## config.mk

```make
export PLATFORM = ihp-sg13g2
export DESIGN_NAME = fwd_operand_stage
export DESIGN_NICKNAME = d
export VERILOG_FILES = /design/src/rtl/fwd_pkg.sv /design/src/rtl/fwd_select.sv /design/src/rtl/fwd_operand_stage.sv
export SDC_FILE = /design/constraint.sdc
export NUM_CORES = 1
export LEC_CHECK = 0
export ABC_AREA = 1
export BUFFER_PORTS_ARGS = -buffer_cell sg13g2_buf_2
export CAP_MARGIN = 20
export CORE_MARGIN = 25
export CORE_UTILIZATION = 53
export CTS_CLUSTER_DIAMETER = 80
export DETAILED_ROUTE_END_ITERATION = 12
export GPL_TIMING_DRIVEN = 0
export PLACE_DENSITY = 0.81
export SYNTH_ARGS = -nofsm -noshare
export SYNTH_HDL_FRONTEND = slang
export SYNTH_SLANG_ARGS = --single-unit
export TNS_END_PERCENT = 100
```

## constraint.sdc

```tcl
create_clock -name clk -period 1.5 [get_ports clk]
set_clock_uncertainty 0.15 [all_clocks]
set_input_delay 0 -clock clk [delete_from_list [all_inputs] [get_ports clk]]
set_output_delay 0 -clock clk [all_outputs]
set_load 0.02 [all_outputs]
```

## src/rtl/fwd_pkg.sv

```systemverilog
// Shared constants and flat-vector slicing helper for the operand-forwarding stage.
package fwd_pkg;

  localparam int unsigned REG_AW   = 5;
  localparam int unsigned XLEN_DEF = 32;
  // Upper bound on forwarding sources supported by the slicing helper.
  localparam int unsigned MAX_SRC  = 8;

  function automatic logic [REG_AW-1:0] src_rd(input logic [REG_AW*MAX_SRC-1:0] rd_flat,
                                               input int unsigned idx);
    return rd_flat[idx*REG_AW +: REG_AW];
  endfunction

endpackage

```

## src/rtl/fwd_select.sv

```systemverilog
// Priority scan of one source operand across the in-flight forwarding sources.
module fwd_select
  import fwd_pkg::*;
#(
  parameter int unsigned XLEN = XLEN_DEF,
  parameter int unsigned NSRC = 3
) (
  input  logic [REG_AW-1:0]    addr,
  input  logic [XLEN-1:0]      rf_data,
  input  logic [NSRC-1:0]      fwd_valid,
  input  logic [REG_AW*NSRC-1:0] fwd_rd,
  input  logic [XLEN*NSRC-1:0] fwd_data,
  input  logic [NSRC-1:0]      fwd_pend,
  output logic [XLEN-1:0]      data,
  output logic                 hit,
  output logic                 pend
);

  logic [REG_AW*MAX_SRC-1:0] rd_flat;

  always_comb begin
    rd_flat = '0;
    rd_flat[REG_AW*NSRC-1:0] = fwd_rd;
  end

  // Index 0 is youngest; the first match stops the scan so younger always wins.
  always_comb begin
    data = rf_data;
    hit  = 1'b0;
    pend = 1'b0;
    for (int unsigned i = 0; i < NSRC; i++) begin
      if (!hit && fwd_valid[i] && (src_rd(rd_flat, i) == addr) && (addr != '0)) begin
        hit  = 1'b1;
        data = fwd_data[i*XLEN +: XLEN];
        pend = fwd_pend[i];
      end
    end
  end

endmodule

```

## src/rtl/fwd_operand_stage.sv

```systemverilog
// ID/EX operand forwarding, load-use stall and pipeline register with flush bubbles.
// Optional FWD_STATS_EN adds saturating stall_cnt / hit_cnt counters.
module fwd_operand_stage
  import fwd_pkg::*;
#(
  parameter int unsigned XLEN       = XLEN_DEF,
  parameter int unsigned NSRC       = 3,
  parameter int unsigned BUBBLE_CYC = 1
) (
  input  logic                   clk,
  input  logic                   rst,
  input  logic                   in_valid,
  input  logic [REG_AW-1:0]      rs1_addr,
  input  logic [REG_AW-1:0]      rs2_addr,
  input  logic [XLEN-1:0]        rs1_data,
  input  logic [XLEN-1:0]        rs2_data,
  input  logic [XLEN-1:0]        pc,
  input  logic [XLEN-1:0]        imm,
  input  logic                   sel_pc,
  input  logic                   sel_imm,
  input  logic [NSRC-1:0]        fwd_valid,
  input  logic [REG_AW*NSRC-1:0] fwd_rd,
  input  logic [XLEN*NSRC-1:0]   fwd_data,
  input  logic [NSRC-1:0]        fwd_pend,
  input  logic                   flush,
  input  logic                   stall_in,
  output logic                   stall_out,
  output logic                   out_valid,
  output logic [XLEN-1:0]        op_a,
  output logic [XLEN-1:0]        op_b,
  output logic [XLEN-1:0]        alu_x,
  output logic [XLEN-1:0]        alu_y,
  output logic                   fwd_hit_a,
  output logic                   fwd_hit_b
`ifdef FWD_STATS_EN
  ,
  output logic [31:0]            stall_cnt,
  output logic [31:0]            hit_cnt
`endif
);

  logic [XLEN-1:0] data_a, data_b;
  logic            hit_a, hit_b, pend_a, pend_b;
  logic            haz;
  logic [2:0]      bcnt;
  logic [XLEN-1:0] pc_q, imm_q;
  logic            sel_pc_q, sel_imm_q;

  fwd_select #(
    .XLEN (XLEN),
    .NSRC (NSRC)
  ) u_sel_a (
    .addr      (rs1_addr),
    .rf_data   (rs1_data),
    .fwd_valid (fwd_valid),
    .fwd_rd    (fwd_rd),
    .fwd_data  (fwd_data),
    .fwd_pend  (fwd_pend),
    .data      (data_a),
    .hit       (hit_a),
    .pend      (pend_a)
  );

  fwd_select #(
    .XLEN (XLEN),
    .NSRC (NSRC)
  ) u_sel_b (
    .addr      (rs2_addr),
    .rf_data   (rs2_data),
    .fwd_valid (fwd_valid),
    .fwd_rd    (fwd_rd),
    .fwd_data  (fwd_data),
    .fwd_pend  (fwd_pend),
    .data      (data_b),
    .hit       (hit_b),
    .pend      (pend_b)
  );

  // Only the winning source's pend matters; a shadowed older load is irrelevant.
  assign haz       = in_valid & ((hit_a & pend_a) | (hit_b & pend_b));
  assign stall_out = (haz & ~flush & (bcnt == 3'd0)) | stall_in;

  always_ff @(posedge clk) begin
    if (rst) begin
      out_valid <= 1'b0;
      op_a      <= '0;
      op_b      <= '0;
      pc_q      <= '0;
      imm_q     <= '0;
      sel_pc_q  <= 1'b0;
      sel_imm_q <= 1'b0;
      fwd_hit_a <= 1'b0;
      fwd_hit_b <= 1'b0;
      bcnt      <= 3'd0;
    end else if (flush) begin
      out_valid <= 1'b0;
      op_a      <= '0;
      op_b      <= '0;
      fwd_hit_a <= 1'b0;
      fwd_hit_b <= 1'b0;
      bcnt      <= 3'(BUBBLE_CYC);
    end else if (stall_in) begin
      // hold everything
    end else if ((bcnt != 3'd0) || haz) begin
      out_valid <= 1'b0;
      op_a      <= '0;
      op_b      <= '0;
      fwd_hit_a <= 1'b0;
      fwd_hit_b <= 1'b0;
      if (bcnt != 3'd0) bcnt <= bcnt - 3'd1;
    end else begin
      out_valid <= in_valid;
      op_a      <= data_a;
      op_b      <= data_b;
      pc_q      <= pc;
      imm_q     <= imm;
      sel_pc_q  <= sel_pc;
      sel_imm_q <= sel_imm;
      fwd_hit_a <= hit_a;
      fwd_hit_b <= hit_b;
    end
  end

  assign alu_x = sel_pc_q  ? pc_q  : op_a;
  assign alu_y = sel_imm_q ? imm_q : op_b;

`ifdef FWD_STATS_EN
  always_ff @(posedge clk) begin
    if (rst) begin
      stall_cnt <= '0;
      hit_cnt   <= '0;
    end else if (!flush && !stall_in) begin
      if (bcnt == 3'd0 && haz && stall_cnt != '1) begin
        stall_cnt <= stall_cnt + 32'd1;
      end
      if (bcnt == 3'd0 && !haz && in_valid && (hit_a | hit_b) && hit_cnt != '1) begin
        hit_cnt <= hit_cnt + 32'd1;
      end
    end
  end
`endif

endmodule

```

[Word-level counts from Yosys, hierarchy flattened]
Cells that the tools add are included.
Word-level totals
  flip-flop bits (word level): 136
  latch bits: 0
  RAM bits: 0
  memory bits (read-only): 0
  bits of input ports: 262
  output and inout port bits: 132
  logic and storage cells: 89
  memories kept: 0
Operators by class
  add/sub/neg operators: 1
  $mul: 0
  divide/modulo/power cells: 0
  $lt $le $gt $ge: 0
  equal/unequal tests: 7
  shift-type cells: 0
  mux-type cells: 29
  bitwise gates (word level): 10
  reduce and logical (&&, ||, !) cells: 31
Operator list (count)
  $mux 32: 10
  $eq 5x5->1: 6
  $mux 1: 19
  $logic_and 1x1->1: 16
  $reduce_bool 5->1: 2
  $reduce_and 3->1: 3
  $and 1x1->1: 5
  $logic_not 1->1: 4
  $reduce_bool 2->1: 2
  $logic_not 3->1: 1
  $not 1->1: 3
  $reduce_bool 3->1: 1
  $sub 3x1->3 const B: 1
  $ne 2x2->1 const B: 1
  $or 1x1->1: 2
  $reduce_or 2->1: 1
  $logic_or 1x1->1: 1

[Longest topological paths before layout]
Gate-level depths: netlist of run 1.
  depth after elaboration: 21
  depth in mapped cells: 18
  gate-level depth less buffers: 15

[Modules after synthesis]
Synthesis of run 1 repeated with hierarchy kept, for this count alone.
Unflattened totals
  cell total of the unflattened synthesis: 1718
  area total of the unflattened synthesis: 19776.9 sq um
By module, submodules not included
  fwd_operand_stage: instances 1, cells each 963, area an instance 13268.7 sq um, seq. area each 6662.5 sq um
  fwd_select at u_sel_b: instances 1, cells each 395, area an instance 3485.5 sq um, seq. area each 0.0 sq um
  fwd_select at u_sel_a: instances 1, cells each 360, area an instance 3022.8 sq um, seq. area each 0.0 sq um

[Worst setup path after synthesis of run 1]
OpenSTA, ideal clock, no wires.
  path type: input to register
  start point: in rs1_addr[2]
  end point: reg op_a[12]
  setup time: 126 ps
  arrival time: 1086 ps
  required time: 1224 ps
  path slack: 138 ps
  cell stages on the path: 17
  path buffers: 6
  cells stage by stage: buf_8 -> nor2_2 -> nor2b_2 -> nand2b_1 -> nor2_2 -> buf_4 -> nand3_1 -> buf_2 -> nand2_2 -> nand2_2 -> nand2_2 -> nand2_2 -> buf_8 -> buf_16 -> buf_8 -> nand3_1 -> a21oi_1
Between the ends
  cells in the longest elaborated chain, start to end: 19
  elaborated cells between the ends (all ways): 28
  classes of those cells: eq/ne: 3; mux: 10; bitwise: 3; reduce/logical: 12
Ends and longest elaborated chain
  from (decl): line fwd_operand_stage.sv:13  | input logic [REG_AW-1:0] rs1_addr,
  $eq 5x5->1: line fwd_select.sv:32  | if (!hit && fwd_valid[i] && (src_rd(rd_flat, i) == addr) && (addr != '0)) begin
  $logic_and 1x1->1 (2 in series): line fwd_select.sv:32
  $mux 1: line fwd_select.sv:32
  $logic_not 1->1: line fwd_select.sv:32
  $logic_and 1x1->1 (3 in series): line fwd_select.sv:32
  $mux 1: line fwd_select.sv:32
  $logic_not 1->1: line fwd_select.sv:32
  $logic_and 1x1->1 (3 in series): line fwd_select.sv:32
  $mux 1: line fwd_select.sv:32
  $and 1x1->1: line fwd_operand_stage.sv:80  | assign haz = in_valid & ((hit_a & pend_a) | (hit_b & pend_b));
  $or 1x1->1: line fwd_operand_stage.sv:80
  $and 1x1->1: line fwd_operand_stage.sv:80
  $logic_or 1x1->1: line fwd_operand_stage.sv:104  | end else if ((bcnt != 3'd0) || haz) begin
  $mux 32 (*): line fwd_operand_stage.sv:104
  to (signal assigned): line fwd_operand_stage.sv:113  | op_a <= data_a;
  to (decl): line fwd_operand_stage.sv:29  | output logic [XLEN-1:0] op_a,
Mark *: on every way between the ends. The rest lies on a longest branch, timed or not.
A chain may end at the register's enable or synchronous reset.

[Worst setup path in the final report of run 1]
  start point: in fwd_rd[5]
  end point: reg op_b[4]
Between the ends
  cells in the longest elaborated chain, start to end: 14
  elaborated cells between the ends (all ways): 30
  classes of those cells: eq/ne: 2; mux: 11; bitwise: 4; reduce/logical: 13
Ends and longest elaborated chain
  from (decl): line fwd_operand_stage.sv:22  | input logic [REG_AW*NSRC-1:0] fwd_rd,
  $eq 5x5->1: line fwd_select.sv:32
  $logic_and 1x1->1 (2 in series): line fwd_select.sv:32
  $mux 1: line fwd_select.sv:32
  $logic_not 1->1: line fwd_select.sv:32
  $logic_and 1x1->1 (3 in series): line fwd_select.sv:32
  $mux 1: line fwd_select.sv:32
  $and 1x1->1: line fwd_operand_stage.sv:80
  $or 1x1->1: line fwd_operand_stage.sv:80
  $and 1x1->1: line fwd_operand_stage.sv:80
  $logic_or 1x1->1: line fwd_operand_stage.sv:104
  $mux 32 (*): line fwd_operand_stage.sv:104
  to (signal assigned): line fwd_operand_stage.sv:114  | op_b <= data_b;
  to (decl): line fwd_operand_stage.sv:30  | output logic [XLEN-1:0] op_b,
Marks and branches as above.

==> results of run 1 <==
## cell usage in the layout, fill, tap and decap left out, drive strengths merged
cell type | synthesis | final
dfrbpq | 136 | 136
buf | 118 | 731
dlygate4sd3 | 0 | 236
and2 | 1 | 1
inv | 202 | 210
o21ai | 158 | 158
nor2 | 168 | 168
tiehi | 1 | 136
nand3 | 153 | 153
nand2 | 278 | 278
xor2 | 6 | 6
nand2b | 3 | 3
nor3 | 6 | 6
nor2b | 100 | 100
xnor2 | 11 | 11
dlygate4sd2 | 0 | 1
a21oi | 203 | 203
## timing repair
item                       4_1_cts  5_1_grt
resized for setup              104      340
pin swaps                       13       82
setup buffers                   36       48
hold endpoints to repair       134        2
setup endpoints to repair      185      185
hold buffers                   241        2
## logic make-up after synthesis
logic type,synth area share
DFF,0.362
buffers and inverters,0.138
and+or+nand+nor,0.308
AOI/OAI and AO/OA,0.178
xor gates and xnor gates,0.0134
other,0.000394
## worst paths after layout
| path | from | endpoint | slack, ns |
|---|---|---|---|
| hold / removal | flush | sel_imm_q | 0.05 |
| setup / recovery | fwd_rd[5] | op_b[4] | -0.38 |
| setup reg to reg | bcnt[0] | imm_q[6] | -0.18 |
| hold reg to reg | op_a[18] | op_a[18] | 0.18 |
## registers in the layout, indices dropped and copies added, names as in the netlist
| register | flops |
|---|---|
| fwd_hit_b | 1 |
| op_b | 32 |
| out_valid | 1 |
| pc_q | 32 |
| fwd_hit_a | 1 |
| bcnt | 3 |
| sel_pc_q | 1 |
| imm_q | 32 |
| sel_imm_q | 1 |
| op_a | 32 |
## metrics by stage
| stage | util | worst slack, ns | hold slack (ns) | power [mW] |
|---|---|---|---|---|
| final | 0.961 | -0.383 | 0.0511 | 12.7 |
| after CTS | 0.887 | -0.0570 | -0.0195 | 11.9 |
| after detailed placement | 0.704 | -1.03 | -0.00518 | 6.92 |
| after global routing | 0.961 | -0.355 | 0.0328 | 12.9 |
| after floorplan | - | 0.138 | -0.0973 | 6.15 |
| after global placement | 0.681 | -0.267 | -0.0179 | 6.81 |
## area by class of cell
class / instances / area share
Buffer: 108 / 0.0495
Clock buffer: 49 / 0.0465
Clock inverter: 8 / 0.00134
Inverter: 202 / 0.0362
Multi-Input combinational cell: 1087 / 0.302
Sequential cell: 136 / 0.206
Tie cell: 136 / 0.0305
Timing Repair Buffer: 811 / 0.328
## critical path: cells and delay by family
family,cells,cell delay [ns]
simple gates,9,0.77
buf+inv,11,0.87
compound gates,1,0.13
xor+xnor,1,0.18
## power breakdown
part           switching, mW  total [mW]  internal [mW]
clock network           1.50        4.68           3.18
logic                   1.47        2.80           1.33
registers             0.0694        5.20           5.13
## routing by layer
metal | share of wire | track usage | vias up
Metal4 | 0.23 | 0.0792 | 517
Metal2 | 0.39 | 0.456 | 8104
Metal3 | 0.35 | 0.267 | 2710
Metal1 | - | - | 6856
Metal5 | 0.026 | 0.000879 | -
==> run summary, run 1 <==
## Placed design
* DP Wirelength: 54.9 mm
* number of input and output port buffers inserted: 390
* cell area after placement: 23700 um^2
* gp weighted congestion: 0.606
* number of placed instances, taps included: 2178

## Critical path
* Req. time, crit path: 1.58 ns
* biggest fanout along the worst timing path: 8
* depth of the worst register-to-register path: 11
* CP Launch Type: input port
* Crit path arrival time: 1.97 ns
* library cell contributing the largest single delay on the critical path: xnor2_1
* cells along the critical path: buf_2 -> xnor2_1 -> nand2_1 -> nor2_2 -> nand2_2 -> nand3_1 -> buf_2 -> nand2_2 -> nand2_2 -> nand2_2 -> nand2_2 -> buf_8 -> buf_16 -> buf_8 -> buf_16 -> buf_2 -> buf_8 -> buf_8 -> buf_16 -> buf_1 -> nand3_1 -> a21oi_1
* cell seen most often among critical-path stages: nand2_2
* delay of the slowest cell on the worst path: 0.18 ns
* startpoint-to-endpoint class of the critical path: input port to flip-flop
* element type at the critical path end: flip-flop

## Routing
* routed wirelength normalized by instance count: 40.5 um
* drt initial violations: 3081
* Antenna Violating Nets Remaining: 0
* 1st-pass router iterations: 9
* routed length on Metal4: 24.0 mm
* detailed-routing wirelength on Metal2: 40.1 mm
* total number of vias: 18200
* Remaining DRCs: 0
* Vias/cell: 7.17
* post-detailed-routing wire length: 103 mm
* Metal3 wire length: 35.9 mm

## Clock tree
* clock tree root buffer cell: buf_8
* CTS tree: done
* clock transition at the registers of the reported paths: 0.03 ns
* buffer levels on the longest clock path: 3
* number of CTS-inserted buffers: 49
* Sinks on Clock Net: 136
* latest clock arrival within the worst-skew pair: 0.38 ns
* CTS HTree Levels: 5

## Synthesis
* number of distinct library cells after synthesis: 25
* sequential cell area fraction in the yosys report: 0.362
* top cells by area in the synthesized netlist: dfrbpq_1, nand2_1, a21oi_1
* average cell area after synthesis: 11.9 um^2
* area leader, netlist: dfrbpq_1
* number of synthesized register bits: 136
* most frequent cell after synthesis: nand2_1
* area of the mapped netlist: 18400 um^2
* proportion of netlist area held by the largest area contributor: 0.362
* Yosys Warn Count: 1
* post-synthesis cell count: 1544
* top_reg_cell synth: dfrbpq_1
* Post-synth top cells: nand2_1, a21oi_1, inv_1

## STA
* Worst Slack Setup Final: -0.383 ns
* RSZ-0062 raised after global routing: yes
* share of the cycle needed by the critical path after routing: 1.26
* number of hold violations in the final report: 0
* final critical delay including setup and external delays: 1.88 ns
* worst slew slack as a fraction of its limit: 0.886
* max-fanout violation count: 1
* worst slew pin tran: 0.286 ns
* achievable frequency: 531 MHz
* Final setup viols: 134
* number of max-slew violations in the final report: 0
* sum of negative setup slack: -29.23 ns

## Die
* placeable core region: 33700 um^2
* number of placed I/O pins: 394
* effective utilization at floorplan: 0.547
* row cnt: 48
* Die ar.: 55900 um^2
* tap cells: 0
* Die Wd: 236 um
* die height: 236 um

## Power and ir drop
* Pwr Density: 391 nW/um^2
* Worst VDD drop: 15.3 mV
* Leak Pwr: 556 nW

## Cells and area
* nets: 2793
* area added between synthesis and finish: 75.7%
* final non-filler cell area: 32400 um^2
* Finished Layout Cells: 2537
* number of antenna cells inserted: 0
* FF+latch area: 6670 um^2
* count of filler cells inserted in the layout: 465
* multi-input logic area: 9770 um^2
* share of cells above drive strength 1: 0.308

## Hold path
* class of the most critical hold timing path: input port to flip-flop
* Worst Hold Path Cells: 7

## GRT
* largest net degree at the start of global routing: 17
* via count of the first global-routing pass: 15100
* initial antenna violation count: 0
* global-route total usage across every layer: 0.193
* wire length of the first global-routing pass: 118 mm
* global-route congestion overflow total: 0

## Status
* failing checks: max-fanout violations, negative setup slack
* result of the run: finished with violations

## Job
* max-capacitance violation count: 0

No activity file was read; power rests on OpenSTA's default activity.
==> run 2, diff against run 1 <==
--- a/config.mk
+++ b/config.mk
@@ -8,12 +8,14 @@
 export ABC_AREA = 1
 export BUFFER_PORTS_ARGS = -buffer_cell sg13g2_buf_2
 export CAP_MARGIN = 20
+export CELL_PAD_IN_SITES_DETAIL_PLACEMENT = 0
+export CELL_PAD_IN_SITES_GLOBAL_PLACEMENT = 1
 export CORE_MARGIN = 25
-export CORE_UTILIZATION = 53
+export CORE_UTILIZATION = 41
 export CTS_CLUSTER_DIAMETER = 80
 export DETAILED_ROUTE_END_ITERATION = 12
 export GPL_TIMING_DRIVEN = 0
-export PLACE_DENSITY = 0.81
+export PLACE_DENSITY = 0.86
 export SYNTH_ARGS = -nofsm -noshare
 export SYNTH_HDL_FRONTEND = slang
 export SYNTH_SLANG_ARGS = --single-unit
==> constraint.sdc (replaced) <==
create_clock -name clk -period 2.38 [get_ports clk]
set_clock_uncertainty 0.15 [all_clocks]
set_input_delay 0 -clock clk [delete_from_list [all_inputs] [get_ports clk]]
set_output_delay 0 -clock clk [all_outputs]
set_load 0.02 [all_outputs]
==> run summary, run 2 (synthesis results as in run 1) <==
## Status
* failing checks: max-fanout violations, was max-fanout violations, negative setup slack
* result of the run: finished with violations, unchanged

## Job
* max-capacitance violation count: 0, unchanged

## Cells and area
* leading cell types in the layout, fill and taps excluded: buf_2, nand2_1, dlygate4sd3_1, was buf_2, dlygate4sd3_1, nand2_1
* final non-filler cell area: 28900 um^2, was 32400 um^2
* Finished Layout Cells: 2458, was 2537
* leading cell type in the layout, fill and taps excluded: buf_2, unchanged
* share of cells above drive strength 1: 0.211, was 0.308
* count of filler cells inserted in the layout: 2352, was 465
* nets: 2714, was 2793
* number of antenna cells inserted: 0, unchanged
* area added between synthesis and finish: 57.1%, was 75.7%

## Die
* effective utilization at floorplan: 0.420, was 0.547
* number of placed I/O pins: 394, unchanged
* row cnt: 55, was 48
* Die ar.: 68600 um^2, was 55900 um^2
* tap cells: 0, unchanged
* Die Wd: 262 um, was 236 um
* placeable core region: 43900 um^2, was 33700 um^2
* die height: 262 um, was 236 um

## Critical path
* element type at the critical path end: flip-flop, unchanged
* destination of the worst register-to-register timing path: pc_q[28], was imm_q[6]
* Worst R2R Setup Slack: 0.21 ns, was -0.18 ns
* worst setup path startpoint: rs1_addr[0], was fwd_rd[5]
* launch instance of the worst register-to-register path: bcnt[1], was bcnt[0]
* depth of the worst register-to-register path: 11, unchanged
* library cell contributing the largest single delay on the critical path: dlygate4sd3_1, was xnor2_1
* Crit path arrival time: 2.37 ns, was 1.97 ns
* cells along the critical path: buf_2 -> inv_2 -> nor2_1 -> nor2_1 -> nand2_1 -> nor2_1 -> nand2_2 -> inv_4 -> nand2_2 -> buf_8 -> buf_2 -> buf_2 -> buf_2 -> o21ai_1 -> dlygate4sd3_1 -> nor2b_1 -> dlygate4sd3_1 -> nor2_1 -> nand3_1 -> a21oi_1, was buf_2 -> xnor2_1 -> nand2_1 -> nor2_2 -> nand2_2 -> nand3_1 -> buf_2 -> nand2_2 -> nand2_2 -> nand2_2 -> nand2_2 -> buf_8 -> buf_16 -> buf_8 -> buf_16 -> buf_2 -> buf_8 -> buf_8 -> buf_16 -> buf_1 -> nand3_1 -> a21oi_1
* delay of the slowest cell on the worst path: 0.39 ns, was 0.18 ns
* Req. time, crit path: 2.48 ns, was 1.58 ns
* startpoint-to-endpoint class of the critical path: input port to flip-flop, unchanged
* biggest fanout along the worst timing path: 8, unchanged
* CP Launch Type: input port, unchanged

## STA
* share of the cycle needed by the critical path after routing: 0.956
* achievable frequency: 439 MHz
* RSZ-0062 raised after global routing: no, was yes
* Final setup viols: 0, was 134
* Hold WS: 0.0433 ns, was 0.0511 ns
* final critical delay including setup and external delays: 2.28 ns
* max-fanout violation count: 1, unchanged
* number of max-slew violations in the final report: 0, unchanged
* worst slew slack as a fraction of its limit: 0.883, was 0.886
* worst slew pin tran: 0.292 ns, was 0.286 ns
* number of hold violations in the final report: 0, unchanged

## Hold path
* Worst Hold Path Cells: 7, unchanged
* Hold Path Origin: fwd_data[23], was flush
* Hold Crit Endpoint: op_b[23], was sel_imm_q
* class of the most critical hold timing path: input port to flip-flop, unchanged

## Power and ir drop
* Pwr Density: 259 nW/um^2, was 391 nW/um^2
* Leak Pwr: 1150 nW, was 556 nW
* Worst VDD drop: 11.2 mV, was 15.3 mV

## Routing
* 1st-pass router iterations: 5, was 9
* Remaining DRCs: 0, unchanged
* detailed-routing wirelength on Metal2: 34.4 mm, was 40.1 mm
* drt initial violations: 1061, was 3081
* Vias/cell: 5.41, was 7.17
* Metal3 wire length: 31.6 mm, was 35.9 mm
* routed length on Metal4: 5.09 mm, was 24.0 mm
* post-detailed-routing wire length: 71.1 mm, was 103 mm
* Antenna Violating Nets Remaining: 0, unchanged
* routed wirelength normalized by instance count: 28.9 um, was 40.5 um
* total number of vias: 13300, was 18200
* Top Layer Used: Metal5, unchanged

## GRT
* initial antenna violation count: 0, unchanged
* largest net degree at the start of global routing: 17, unchanged
* global-route congestion overflow total: 0, unchanged
* wire length of the first global-routing pass: 102 mm, was 118 mm
* via count of the first global-routing pass: 13600, was 15100
* global-route total usage across every layer: 0.134, was 0.193

## Placed design
* number of input and output port buffers inserted: 390, unchanged
* cell area after placement: 23700 um^2, unchanged
* gp weighted congestion: 0.599, was 0.606
* number of placed instances, taps included: 2178, unchanged
* DP Wirelength: 58.0 mm, was 54.9 mm

## Clock tree
* setup bufs post-CTS: 0, was 36
* clock transition at the registers of the reported paths: 0.02 ns, was 0.03 ns
* Sinks on Clock Net: 136, unchanged
* CTS HTree Levels: 5, unchanged
* number of CTS-inserted buffers: 49, unchanged
* CTS tree: done, unchanged
* clock tree root buffer cell: buf_8, unchanged
* latest clock arrival within the worst-skew pair: 0.38 ns, about the same
* buffer levels on the longest clock path: 3, unchanged

==> run 2: timing repair <==
| action | CTS | global route |
|---|---|---|
| hold buffers | 223 | 0 |
| hold endpoints to repair | 134 | 0 |
| endpoints found under the setup margin | 0 | 8 |
| gates resized for setup | 0 | 7 |
==> run 2: power breakdown <==
part,internal (mW),switching [mW]
clock,2.00,0.890
combinational,0.665,0.675
sequential,3.23,0.0356
total,5.90,1.60
==> run 2: worst max path at each step <==
stage           endpoint  slack [ns]  cells after the start
2_1_floorplan   op_a[12]        1.02                     17
3_3_place_gp   imm_q[20]        0.54                     10
3_5_place_dp     op_b[3]       -0.13                     20
4_1_cts        stall_out       0.007                     20
5_1_grt          op_b[9]       0.002                     17
6_report         op_a[8]        0.10                     20
==> run 2: per-layer routing <==
| metal | track usage | vias to the layer above |
|---|---|---|
| Metal5 | 0 | - |
| Metal4 | 0.0173 | 16 |
| Metal3 | 0.211 | 557 |
| Metal2 | 0.318 | 6020 |
| Metal1 | - | 6703 |
==> run 2: cell type report <==
class,count,area [um^2],share of cell area
sequential,136,6660,0.230
tie,136,987,0.0341
buffer,118,1420,0.0492
timing repair buffer,722,7980,0.276
inverter,202,1120,0.0388
clock inverter,8,43.5,0.00150
clock buffer,49,1500,0.0520
multi-input combinational,1087,9220,0.318
==> run 2: critical path, delay by kind of cell <==
kind	cells	cell delay [ns]
AO/OA/AOI/OAI	2	0.17
AND/OR/NAND/NOR	9	0.71
buffers and inverters	9	1.47
==> run 2: metrics by stage <==
step | total power [mW] | utilization | setup WS (ns) | TNS (ns)
finish | 7.50 | 0.659 | 0.104 | 0
global route | 7.76 | 0.659 | 0.00195 | 0
CTS | 7.50 | 0.659 | 0.00724 | 0
detailed placement | 4.37 | 0.540 | -0.126 | -3.54
global placement | 4.31 | 0.522 | 0.542 | 0
floorplan | 3.88 | - | 1.02 | 0
==> run 3, diff against run 2 <==
--- a/config.mk
+++ b/config.mk
@@ -6,17 +6,18 @@
 export NUM_CORES = 1
 export LEC_CHECK = 0
 export ABC_AREA = 1
-export BUFFER_PORTS_ARGS = -buffer_cell sg13g2_buf_2
+export BUFFER_PORTS_ARGS = -buffer_cell sg13g2_buf_1
 export CAP_MARGIN = 20
 export CELL_PAD_IN_SITES_DETAIL_PLACEMENT = 0
 export CELL_PAD_IN_SITES_GLOBAL_PLACEMENT = 1
 export CORE_MARGIN = 25
-export CORE_UTILIZATION = 41
+export CORE_UTILIZATION = 42
 export CTS_CLUSTER_DIAMETER = 80
 export DETAILED_ROUTE_END_ITERATION = 12
 export GPL_TIMING_DRIVEN = 0
-export PLACE_DENSITY = 0.86
+export PLACE_DENSITY = 0.87
 export SYNTH_ARGS = -nofsm -noshare
 export SYNTH_HDL_FRONTEND = slang
+export SYNTH_HIERARCHICAL = 1
 export SYNTH_SLANG_ARGS = --single-unit
 export TNS_END_PERCENT = 100
==> run summary, run 3 <==
## Synthesis
* area leader, netlist: dfrbpq_1, unchanged
* area of the mapped netlist: 19800 um^2, was 18400 um^2
* proportion of netlist area held by the largest area contributor: 0.337, was 0.362
* sequential cell area fraction in the yosys report: 0.337, was 0.362
* number of synthesized register bits: 136, unchanged
* top_reg_cell synth: dfrbpq_1, unchanged
* synthesized-area fraction occupied by and/or/nand/nor cells: 0.418, was 0.308
* post-synthesis compound-gate area fraction: 0.103, was 0.178
* Yosys Warn Count: 5, was 1
* Post-synth top cells: nand2_1, inv_1, nand3_1, was nand2_1, a21oi_1, inv_1
* number of distinct library cells after synthesis: 27, was 25
* average cell area after synthesis: 11.5 um^2, was 11.9 um^2
* most frequent cell after synthesis: nand2_1, unchanged
* combinational family with the most area after synthesis: simple AND/OR/NAND/NOR gates, unchanged
* portion of netlist area occupied by mux cells: 0, unchanged
* xor-xnor portion of the synthesized cell area: 0.0117, was 0.0134
* top cells by area in the synthesized netlist: dfrbpq_1, nand2_1, nand3_1, was dfrbpq_1, nand2_1, a21oi_1
* post-synthesis cell count: 1718, was 1544

## GRT
* largest net degree at the start of global routing: 17, unchanged
* wire length of the first global-routing pass: 105 mm, was 102 mm
* global-route congestion overflow total: 0, unchanged
* via count of the first global-routing pass: 14200, was 13600
* global-route total usage across every layer: 0.129, was 0.134
* initial antenna violation count: 0, unchanged

## STA
* share of the cycle needed by the critical path after routing: 0.942, was 0.956
* worst slew slack as a fraction of its limit: 0.878, was 0.883
* RSZ-0062 raised after global routing: yes, was no
* sum of negative setup slack: 0 ns, unchanged
* max-fanout violation count: 1, unchanged
* final critical delay including setup and external delays: 2.24 ns, was 2.28 ns
* number of max-slew violations in the final report: 0, unchanged
* worst slew pin tran: 0.306 ns, was 0.292 ns
* Hold WS: 0.0183 ns, was 0.0433 ns
* Final setup viols: 0, unchanged
* achievable frequency: 446 MHz, was 439 MHz
* number of hold violations in the final report: 0, unchanged
* Worst Slack Setup Final: 0.139 ns, was 0.104 ns

## Job
* max-capacitance violation count: 0, unchanged

## Critical path
* delay of the slowest cell on the worst path: 0.14 ns, was 0.39 ns
* end of the critical path: fwd_hit_a, was op_a[8]
* biggest fanout along the worst timing path: 8, unchanged
* library cell contributing the largest single delay on the critical path: nand4_1, was dlygate4sd3_1
* launch instance of the worst register-to-register path: bcnt[0], was bcnt[1]
* element type at the critical path end: flip-flop, unchanged
* worst setup path startpoint: rs1_addr[0], unchanged
* Req. time, crit path: 2.47 ns, was 2.48 ns
* destination of the worst register-to-register timing path: pc_q[7], was pc_q[28]
* startpoint-to-endpoint class of the critical path: input port to flip-flop, unchanged
* depth of the worst register-to-register path: 9, was 11
* Worst R2R Setup Slack: 0.68 ns, was 0.21 ns
* cell seen most often among critical-path stages: buf_1
* Crit path arrival time: 2.33 ns, was 2.37 ns
* CP Launch Type: input port, unchanged

## Status
* failing checks: max-fanout violations, unchanged
* result of the run: finished with violations, unchanged

## Placed design
* worst-case setup slack after placement: -0.672 ns, was -0.126 ns
* cell area after placement: 24500 um^2, was 23700 um^2
* DP Wirelength: 58.1 mm, was 58.0 mm
* gp weighted congestion: 0.598, was 0.599
* number of input and output port buffers inserted: 392, was 390

## Routing
* total number of vias: 14100, was 13300
* detailed-routing wirelength on Metal2: 35.4 mm, was 34.4 mm
* routed length on Metal4: 4.71 mm, was 5.09 mm
* post-detailed-routing wire length: 71.4 mm, was 71.1 mm
* routed wirelength normalized by instance count: 26.9 um, was 28.9 um
* Metal3 wire length: 31.2 mm, was 31.6 mm
* Top Layer Used: Metal5, unchanged
* 1st-pass router iterations: 5, unchanged
* drt initial violations: 968, was 1061
* Remaining DRCs: 0, unchanged
* Antenna Violating Nets Remaining: 0, unchanged
* Vias/cell: 5.32, was 5.41

## Clock tree
* number of CTS-inserted buffers: 49, unchanged
* latest clock arrival within the worst-skew pair: 0.36 ns, was 0.38 ns
* Sinks on Clock Net: 136, unchanged
* buffer levels on the longest clock path: 3, unchanged
* CTS HTree Levels: 5, unchanged
* clock transition at the registers of the reported paths: 0.03 ns, was 0.02 ns
* clock tree root buffer cell: buf_8, unchanged
* CTS tree: done, unchanged

## Cells and area
* number of antenna cells inserted: 0, unchanged
* count of filler cells inserted in the layout: 2635, was 2352
* leading cell types in the layout, fill and taps excluded: buf_1, nand2_1, inv_1, was buf_2, nand2_1, dlygate4sd3_1
* area added between synthesis and finish: 50.4%, was 57.1%
* final non-filler cell area: 29700 um^2, was 28900 um^2
* nets: 2910, was 2714
* leading cell type in the layout, fill and taps excluded: buf_1, was buf_2
* share of cells above drive strength 1: 0.0840, was 0.211

## Die
* effective utilization at floorplan: 0.424, was 0.420
* placeable core region: 46600 um^2, was 43900 um^2
* row cnt: 57, was 55
* Die Wd: 267 um, was 262 um
* die height: 267 um, was 262 um
* tap cells: 0, unchanged
* number of placed I/O pins: 394, unchanged
* Die ar.: 71300 um^2, was 68600 um^2

## Power and ir drop
* Worst VDD drop: 11.8 mV, was 11.2 mV
* Leak Pwr: 1230 nW, was 1150 nW
* Pwr Density: 253 nW/um^2, was 259 nW/um^2
* total power: 7.52 mW, was 7.50 mW

## Hold path
* class of the most critical hold timing path: input port to flip-flop, unchanged

-- run 3: cell types whose count changed in the layout (fill, tap and decap cells not counted), moves of 23 or more --
cell | previous run | this run
buf_1 | 173 | 584
a21oi_1 | 202 | 174
inv_1 | 203 | 258
nor2b_2 | 2 | 32
buf_2 | 409 | 46
nand4_1 | 0 | 67
nand3_1 | 153 | 176
nand2_1 | 269 | 391
a21oi_2 | 1 | 31
o21ai_1 | 158 | 0
-- run 3: where the power goes --
part	total (mW)	internal [mW]	switching [mW]
Sequential	3.26	3.23	0.0344
Combinational	1.36	0.652	0.713
Clock	2.89	2.00	0.887
-- run 3: how the worst min path moves through the flow --
stage	slack [ns]	depth (start not counted)	startpoint	endpoint
6_report	0.02	7	rs2_data[28]	op_b[28]
5_1_grt	0.05	7	rs2_data[28]	op_b[28]
4_1_cts	0.002	7	rs2_data[28]	op_b[28]
3_5_place_dp	-0.01	2	rst	bcnt[0]
3_3_place_gp	-0.02	2	rst	bcnt[0]
2_1_floorplan	-0.1	1	rst	bcnt[0]
-- run 3: cell families after synthesis --
family | after synthesis
buffers and inverters | 379
DFF | 136
xor gates and xnor gates | 16
other | 1
and+or+nand+nor | 980
AOI/OAI and AO/OA | 206
-- run 3: what timing repair did --
action	in CTS	in global routing
hold buffers	211	0
pin swaps	3	7
endpoints found under the hold margin	136	0
gates resized for setup	6	29
setup buffers	23	4
setup endpoints to repair	43	49
-- run 3: cell type report --
class | instances | area [um^2] | area share
multi-input cells | 1202 | 10500 | 0.355
clock buffers | 49 | 1500 | 0.0506
plain buffers | 120 | 1150 | 0.0387
tie cells | 136 | 987 | 0.0332
repair buffers | 745 | 7420 | 0.249
clock inverters | 8 | 43.5 | 0.00146
flip-flops and latches | 136 | 6660 | 0.224
inverters | 258 | 1430 | 0.0482
-- run 3: per-layer routing --
| layer | track usage | vias to the layer above |
|---|---|---|
| Metal2 | 0.316 | 6387 |
| Metal1 | - | 7202 |
| Metal4 | 0.0119 | 10 |
| Metal3 | 0.201 | 526 |
| Metal5 | 0 | - |
-- run 3: worst max-delay path, delay by kind of cell --
family | cells | cell delay [ns]
AOI/OAI and AO/OA | 1 | 0.10
and+or+nand+nor | 5 | 0.43
xor gates and xnor gates | 1 | 0.10
buffers and inverters | 24 | 1.68
-- run 3: metrics by stage --
stage / util / cells
2_1_floorplan: - / 1853
3_3_place_gp: 0.506 / 2245
3_5_place_dp: 0.524 / 2362
4_1_cts: 0.635 / 2653
5_1_grt: 0.638 / 2654
6_report: 0.638 / 2654
